`src/rtl/truth_sweep4.sv`:
```
// truth_sweep4: exhaustive 4-input sweep driver that captures and checks a truth table
module truth_sweep4 #(
    parameter int HOLD_CYCLES = 1
) (
    input  logic        clk,
    input  logic        reset,
    input  logic        start,
    input  logic [15:0] expected,
    input  logic        s,
    output logic        a,
    output logic        b,
    output logic        c,
    output logic        d,
    output logic        busy,
    output logic        done,
    output logic [15:0] table_out,
    output logic        pass,
    output logic [4:0]  mismatch_count,
    output logic [3:0]  first_fail
);
    typedef enum logic [1:0] {IDLE, APPLY, DONE} state_t;
    localparam logic [7:0] HOLD_LAST = 8'(HOLD_CYCLES - 1);
    state_t      state_q, state_d;
    logic [3:0]  idx_q;
    logic [7:0]  hold_q;
    logic [15:0] exp_q;
    logic [15:0] table_q;
    logic [4:0]  cnt_q;
    logic [3:0]  ff_q;
    logic        seen_q;
    logic        pass_q;
    logic        accept;
    logic        sample;
    logic        last;
    logic        miss;
    // s is sampled on the final hold cycle of each vector
    assign accept = state_q == IDLE && start;
    assign sample = state_q == APPLY && hold_q == HOLD_LAST;
    assign last   = sample && idx_q == 4'd15;
    assign miss   = sample && (s != exp_q[idx_q]);
    // state register
    always_ff @(posedge clk) begin
        if (reset) state_q <= IDLE;
        else       state_q <= state_d;
    end
    // next-state: DONE lasts exactly one cycle, start is only heard in IDLE
    always_comb begin
        state_d = accept ? APPLY :
                  last ? DONE :
                  state_q == DONE ? IDLE : state_q;
    end
    // outputs decoded from state; the vector is only driven while applying
    always_comb begin
        {a, b, c, d}   = state_q == APPLY ? idx_q : 4'd0;
        busy           = state_q != IDLE;
        done           = state_q == DONE;
        table_out      = table_q;
        pass           = pass_q;
        mismatch_count = cnt_q;
        first_fail     = ff_q;
    end
    // sweep datapath: index/hold stepping, capture and mismatch bookkeeping
    always_ff @(posedge clk) begin
        if (reset) begin
            idx_q   <= '0;
            hold_q  <= '0;
            exp_q   <= '0;
            table_q <= '0;
            cnt_q   <= '0;
            ff_q    <= '0;
            seen_q  <= 1'b0;
            pass_q  <= 1'b0;
        end else if (accept) begin
            idx_q   <= '0;
            hold_q  <= '0;
            exp_q   <= expected;
            table_q <= '0;
            cnt_q   <= '0;
            ff_q    <= '0;
            seen_q  <= 1'b0;
            pass_q  <= 1'b0;
        end else if (sample) begin
            table_q[idx_q] <= s;
            hold_q         <= '0;
            cnt_q          <= cnt_q + {4'd0, miss};
            ff_q           <= (miss && !seen_q) ? idx_q : ff_q;
            seen_q         <= seen_q | miss;
            idx_q          <= last ? idx_q : idx_q + 4'd1;
            pass_q         <= last ? (cnt_q == 5'd0 && !miss) : pass_q;
        end else if (state_q == APPLY) begin
            hold_q <= hold_q + 8'd1;
        end
    end
endmodule

```
`config.mk`:
```
export PLATFORM = asap7
export DESIGN_NAME = truth_sweep4
export DESIGN_NICKNAME = d
export VERILOG_FILES = /design/src/rtl/truth_sweep4.sv
export SDC_FILE = /design/constraint.sdc
export NUM_CORES = 1
export LEC_CHECK = 0
export ABC_AREA = 0
export BUFFER_PORTS_ARGS = -buffer_cell BUFx2_ASAP7_75t_R
export CAP_MARGIN = 25
export CORE_MARGIN = 3
export CORE_UTILIZATION = 40
export CORNER = TC
export CTS_CLUSTER_SIZE = 16
export DETAILED_ROUTE_END_ITERATION = 12
export HOLD_SLACK_MARGIN = 6.0
export SYNTH_ARGS = -nofsm -noshare
export SYNTH_HDL_FRONTEND = slang
export SYNTH_SLANG_ARGS = --single-unit
```
`constraint.sdc`:
```
# times in ps, capacitances in fF
create_clock -name clk -period 380 [get_ports clk]
set_input_delay 76 -clock clk [delete_from_list [all_inputs] [get_ports clk]]
set_output_delay 76 -clock clk [all_outputs]
set_load 2 [all_outputs]
```
Word-level counts from Yosys, hierarchy flattened
Cells that the tools add are included.

cells by class
  order comparisons = 2
  mux-type cells = 9
  divide/modulo/power cells = 0
  eq/ne operators = 4
  $mul = 0
  add/sub/neg operators = 3
  shift-type cells = 0
  reductions and logical operators = 20
  bitwise gates (word level) = 2

operators by type and width
  cell                   number
  $bwmux W16             1
  $add A8 B1 Y8 const B  1
  $logic_not A8 Y1       1
  $logic_and A1 B1 Y1    7
  $reduce_and A2 Y1      3
  $add A5 B1 Y5          1
  $logic_not A5 Y1       1
  $lt A4 B5 Y1 const B   1
  $add A4 B1 Y4 const B  1
  $bmux W1 S4            1
  $demux W1 S4           1
  $eq A4 B4 Y1 const B   1
  $ge A4 B1 Y1 const B   1
  $mux W2                2
  $mux W4                1
  $reduce_bool A2 Y1     2
  $mux W1                3
  $reduce_bool A3 Y1     1
  $reduce_or A3 Y1       1
  $eq A2 B1 Y1 const B   1
  $eq A2 B2 Y1 const B   1
  $logic_not A1 Y1       2
  $logic_not A2 Y1       1
  $reduce_or A2 Y1       1
  other kinds (3)        3

word-level totals
  memory bits (read-only) = 0
  bits in latches = 0
  RAM bits = 0
  input bits = 20
  register bits after elaboration = 57
  output and inout port bits = 32
  memories kept = 0
  word-level logic and storage cells = 50

Logic depth before layout (Yosys ltp)
Gate-level depths: netlist (run 1).

  depth in word-level cells = 6
  mapped depth = 9
  depth with buffers taken out = 7

Least setup slack after synthesis (run 1)
No wires, ideal clock.

  path type = register -> register
  start point = register idx_q[1]
  end point = register cnt_q[3] (netlist: mismatch_count[3])
  cell stages (with the launch flop) = 10
  path buffers = 2
  data arrival time = 296.4 ps
  clock period less this slack = 318.1 ps
  setup slack = 61.9 ps
  data required time = 358.3 ps
  setup time = 21.7 ps
  path through = DFFHQNx1 > BUFx6f > NAND2x1 > OA211x2 > OA33x2 > AND3x1 > OR3x2 > BUFx6f > OR3x1 > AOI21x1

between the ends
  longest elaborated chain between the ends = 5

RTL lines
  item                           RTL line  source
  from (decl)                    24        logic [3:0] idx_q;
  from (signal assigned)         88        idx_q <= last ? idx_q : idx_q + 4'd1;
  $bmux W1 S4                    40        assign miss = sample && (s != exp_q[idx_q]);
  $mux W1 (not written as such)  40
  $ne A1 B1 Y1                   40
  $logic_and A1 B1 Y1            40
  $add A5 B1 Y5                  85        cnt_q <= cnt_q + {4'd0, miss};
  to (signal assigned)           85
  to (decl)                      28        logic [4:0] cnt_q;

No other way between the ends. The select of a mux whose other input is x is not followed.
A chain may end at the register's enable or synchronous reset.

Worst setup path in the final report (run 1)
  start point = register idx_q[0]
  end point = register ff_q[1] (netlist: first_fail[1])

between the ends
  longest elaborated chain between the ends = 6

RTL lines
  item                                RTL line  source
  $bmux W1 S4                         40
  $mux W1 (not written as such)       40
  $ne A1 B1 Y1                        40
  $logic_and A1 B1 Y1                 40
  $logic_and A1 B1 Y1                 86        ff_q <= (miss && !seen_q) ? idx_q : ff_q;
  $reduce_and A2 Y1 (no source line)  --
  to (signal assigned)                86
  to (decl)                           29        logic [3:0] ff_q;

No other way between the ends. The select of a mux whose other input is x is not followed.

==> results by group, run 1 <==
Outcome
  – Outcome: finished clean

Routing
  – Via count: between 2000 and 3000
  – WL M2: around 340 µm
  – # DRC: 0
  – DR pass1 iterations: 2
  – Number of DRC violations after detailed-routing iteration 0: 64
  – M3 Routed Length: about 350 µm
  – Routed wl M4: between 90 and 100 µm
  – Antenna viol nets, final: 0
  – Detailed-route wire length: a little over 800 µm
  – Drt wl/cell: ~1.9 µm
  – Vias per Instance: ~6.3

Critical path
  – Crit path kind: flip-flop to flip-flop
  – R2r endpoint: first_fail[1]
  – CP endpoint: first_fail[1]
  – Crit path launch type: flip-flop
  – Crit. End Element: flip-flop
  – Reg2Reg Launch Point: idx_q[0]
  – Crit path arrival time: 418 ps
  – Worst Setup SP: idx_q[0]
  – WP data required: ~440 ps
  – CP Max Fanout: 14
  – Reg2Reg Setup Slack: 21 ps
  – R2r worst-path depth: 7

Placed design
  – Final HPWL DP: around 630 µm
  – Buffers on Ports: a little over 50
  – Routability Congestion: between 0.5 and 0.6

Cells and area
  – Fillers: between 500 and 600
  – Most common cell after layout, fill and taps aside: BUFx2
  – Nets@finish: 381
  – Multi-input logic area: between 15 and 20 µm²
  – Synth-to-Final Area Change: 15.6%
  – Share of layout cells above drive strength 1: about a third
  – ANT cells: 0
  – Most frequent cells in the layout: BUFx2, DFFHQNx1, INVx1
  – FF/Latch Area: 16.6 µm²

Clock network
  – Setup bufs post-CTS: 0
  – CTS Hold Bufs: 0
  – CTS buffer count: 9
  – CTS sink cnt: between 50 and 60
  – Worst skew pair latency: just over 60 ps
  – CTS Root Cell: BUFx2
  – H-tree levels: 3
  – Clk slew on worst S/H paths: 29 ps
  – TritonCTS clock tree: built
  – Worst-case clock buffer depth: 2
  – Post-CTS Resized: 0

Synth
  – Syn avg cell area: approximately 0.13 µm²
  – Area leader, netlist: DFFHQNx1
  – Gate count after technology mapping: around 310
  – Predominant post-synthesis flop cell: DFFHQNx1
  – Yosys Warn Count: 1
  – Ys async rst share: 0%
  – Library cells used by synthesis: 27
  – Yosys reg bits: 57
  – Register area share after synthesis: a little over two fifths
  – Synth top area share: 42.3%
  – Synthesized net count: ~330
  – Synth Cell Area: a little under 40 µm²
  – Synth top area cells: DFFHQNx1, OA211x2, NAND2x1, OAI21x1, AND3x1

STA
  – Max Fclk: about 2800 MHz
  – Setup-failing EPs final: 0
  – Slew Limit Fails: 0
  – Hold Violations, Final: 0
  – Tmin final: approximately 360 ps
  – Unrepaired setup endpoints after global routing: no
  – Final period utilization: a little over nine tenths
  – Clock skew: 5.89 ps
  – Worst slew pin tran: roughly 100 ps
  – Slew margin rel.: between 60% and 70%
  – Final TNS setup: 0 ps

Die
  – Row cnt: 35
  – Initial Util: 42.1%
  – Die X: around 16 µm
  – Core ar.: around 93 µm²
  – Io pins: 52
  – Die span in y: between 15 and 20 µm
  – Die area: 253 µm²

Global route
  – Total global-route track usage: just under 4%
  – Global route total overflow: 0
  – Vias in the first global route: roughly 2500
  – First-pass GRT wire length: about 1300 µm
  – Largest net degree at the start of global routing: 33

Flow run
  – Max Cap Viol: 0

Power and ir drop
  – Leak Pwr: roughly 42 nW
  – Cell area power density: around 7700 nW/µm²
  – Peak VDD IR: 2360 µV
  – Total power: about 0.35 mW

Worst hold path
  – Worst Hold Class: primary input to flip-flop
registers in the layout, summed over array words and instances, names as in the netlist:
name and cells:
seen_q 1, idx_q 4, table_out 16, hold_q 8, exp_q 16, state_q 2
mismatch_count 5, first_fail 4, pass 1
worst min-delay path by stage:
stage	slack (ps)	startpoint	endpoint	cells after the start
after CTS	21	reset	state_q[0]	2
final	23	reset	state_q[0]	2
after detailed placement	55	seen_q	seen_q	1
after global routing	18	reset	state_q[0]	2
after global placement	54	seen_q	seen_q	1
after floorplan	52	seen_q	seen_q	1
Yosys cell counts, types with 4 or more instances:
master,count
AND2x2,5
AND3x1,28
AOI21x1,4
BUFx2,11
DFFHQNx1,57
INVx1,43
NAND2x1,42
NOR2x1,6
OA211x2,32
OA21x2,4
OAI21x1,22
OR2x2,8
OR3x1,27
critical path, cell delays in order (launching register included):
cell and delay [ps]:
DFFHQNx1 91, INVx4 23, OA211x2 43, OA33x2 43
AND3x1 22, OR3x2 60, OR2x2 40, OA211x2 33
power breakdown:
part           leakage [nW]  switching, mW  total (mW)  internal, mW
sequential             12.6        0.00606       0.191         0.184
combinational          27.6         0.0230      0.0423        0.0193
clock                  1.54         0.0636       0.118        0.0549
metrics by stage:
step                hold slack [ps]  cell area [µm²]  instances  worst slack (ps)  util [%]
floorplan                      52.1             39.3        311              61.9         -
global placement               53.9             44.0        420              31.3      47.1
detailed placement             54.7             44.0        420              26.7      47.1
CTS                            20.8             45.4        436              24.4      48.6
global route                   17.9             45.4        436              14.7      48.6
finish                         23.3             45.4        436              20.7      48.6
per-layer routing:
metal  vias up  part of all wire [%]  global-route usage, %
M6           0                     0                      0
M5           0                   5.3                   1.71
M2        1436                    41                   8.47
M7           -                     0                      0
M1        1152                     -                      -
M3         118                    42                   6.73
M4          36                    12                   2.65
cells by family after synthesis:
group	count (synthesis)	share of synthesized area, %
and+or+nand+nor	126	28.6
AOI/OAI and AO/OA	65	19.2
buffers and inverters	60	8.61
DFF	57	42.3
xor gates and xnor gates	3	1.22
area by class of cell:
cell class                 instances  area share [%]
clock buffer                      15            2.99
sequential                        57            36.6
multi-input combinational        194            42.5
timing repair buffer              55            8.96
tap                               70            4.50
inverter                          44            4.34
clock inverter                     1           0.161
Note: power is estimated with default switching activity, not from simulation.
==> run 2: changes to the inputs <==
--- a/config.mk
+++ b/config.mk
@@ -13,7 +13,9 @@
 export CORNER = TC
 export CTS_CLUSTER_SIZE = 16
 export DETAILED_ROUTE_END_ITERATION = 12
+export GPL_ROUTABILITY_DRIVEN = 0
 export HOLD_SLACK_MARGIN = 6.0
+export PLACE_DENSITY_LB_ADDON = 0.15
 export SYNTH_ARGS = -nofsm -noshare
 export SYNTH_HDL_FRONTEND = slang
 export SYNTH_SLANG_ARGS = --single-unit
==> results by group, run 2 (synthesis results as in run 1) <==
Outcome
  – Outcome: finished clean

Critical path
  – Crit path kind: flip-flop to flip-flop
  – WP data required: 436 ps
  – Crit. End Element: flip-flop
  – Reg2Reg Setup Slack: around 29 ps
  – Crit path arrival time: approximately 410 ps
  – Crit path launch type: flip-flop
  – CP Max Fanout: 20

Routing
  – # DRC: 0
  – Detailed-route wire length: 822 µm
  – Number of DRC violations after detailed-routing iteration 0: 51
  – Routed wl M4: slightly above 90 µm
  – Via count: 2727
  – DR pass1 iterations: 2
  – Drt wl/cell: between 1.5 and 2 µm
  – Top Metal Used: M5
  – M3 Routed Length: about 360 µm
  – Vias per Instance: about 6.2
  – Antenna viol nets, final: 0
  – WL M2: approximately 330 µm

Die
  – Core ar.: ~93 µm²
  – Die area: 253 µm²
  – Die X: ~16 µm
  – Io pins: 52
  – Die span in y: between 15 and 20 µm
  – Row cnt: 35
  – Initial Util: around 42%

STA
  – Clock skew: between 5 and 6 ps
  – Unrepaired setup endpoints after global routing: no
  – Final TNS setup: 0 ps
  – Slew Limit Fails: 0
  – Setup-failing EPs final: 0
  – Hold Violations, Final: 0
  – Slew margin rel.: roughly 70%
  – Final period utilization: roughly 92%
  – Max Fclk: roughly 2900 MHz
  – Worst slew pin tran: about 100 ps
  – Tmin final: 351 ps

Clock network
  – CTS buffer count: 9
  – H-tree levels: 3
  – Post-CTS Resized: 0
  – Clk slew on worst S/H paths: slightly below 30 ps
  – Setup bufs post-CTS: 0
  – CTS Root Cell: BUFx2
  – Worst-case clock buffer depth: 2
  – TritonCTS clock tree: built
  – CTS sink cnt: between 50 and 60
  – CTS Hold Bufs: 0
  – Worst skew pair latency: 61 ps

Placed design
  – Post-place instance area: ~44 µm²
  – Buffers on Ports: between 50 and 60
  – Final HPWL DP: approximately 630 µm

Flow run
  – Max Cap Viol: 0

Global route
  – Largest net degree at the start of global routing: 33
  – First-pass GRT wire length: between 1000 and 1500 µm
  – Global route total overflow: 0
  – Vias in the first global route: roughly 2600
  – Total global-route track usage: 4.02%

Power and ir drop
  – Cell area power density: roughly 8000 nW/µm²
  – Leak Pwr: about 42 nW
  – Sw Share: about a quarter
  – Peak VDD IR: roughly 2100 µV
  – Combinational share of power: a little under an eighth
  – Sw power: 0.0920 mW
  – P_int: between 0.2 and 0.3 mW
  – Clock share of power: 37.1%
  – Sequential share of power: about half

Worst hold path
  – Worst Hold Class: primary input to flip-flop

Cells and area
  – Final Instance Area: ~46 µm²
  – Synth-to-Final Area Change: 16.5%
  – ANT cells: 0
  – Most frequent cells in the layout: BUFx2, DFFHQNx1, INVx1
  – Most common cell after layout, fill and taps aside: BUFx2
  – Share of layout cells above drive strength 1: a little over a third
  – Nets@finish: 382
-- run 2: worst max-delay path, cell delays in order, from the launching register on --
cell,delay (ps)
DFFHQNx1,54
BUFx3,38
NAND2x1,14
OA211x2,36
OA33x2,44
AND3x1,23
OR3x2,60
OR2x2,40
OA211x2,33
-- run 2: power by group through the flow --
stage | sequential, mW | clock, mW | combinational, mW
final | 0.190 | 0.138 | 0.0429
after detailed placement | 0.198 | 0 | 0.0432
after global routing | 0.191 | 0.146 | 0.0456
after floorplan | 0.197 | 0 | 0.0368
after global placement | 0.198 | 0 | 0.0429
after CTS | 0.190 | 0.139 | 0.0433
-- run 2: final timing paths --
kind                 start            end  cells past startpoint
setup / recovery  idx_q[1]  first_fail[0]                      8
hold / removal       reset     state_q[0]                      2
setup reg to reg  idx_q[1]  first_fail[0]                      8
hold reg to reg     seen_q         seen_q                      1
-- run 2: layout make-up --
type                       count  area [µm²]
inverter                      44        1.97
sequential                    57        16.6
clock buffer                  16        1.69
tap                           70        2.04
multi-input combinational    194        19.3
timing repair buffer          56        4.16
fill                         516        47.6
-- run 2: routing by layer --
layer,up-vias,global-route usage [%]
M3,108,6.98
M2,1425,8.50
M6,0,0
M5,0,1.66
M1,1154,-
M7,-,0
M4,40,2.65
-- run 2: through the flow --
stage          total power, mW  hold slack, ps  setup slack [ps]  cells  util (%)
2_1_floorplan            0.234            52.1              61.9    311         -
3_3_place_gp             0.241            54.2              42.0    421      47.2
3_5_place_dp             0.241            54.3              39.2    421      47.2
4_1_cts                  0.373            20.8              33.8    437      49.0
5_1_grt                  0.382            17.3              23.8    437      49.0
6_report                 0.371            23.1              29.4    437      49.0
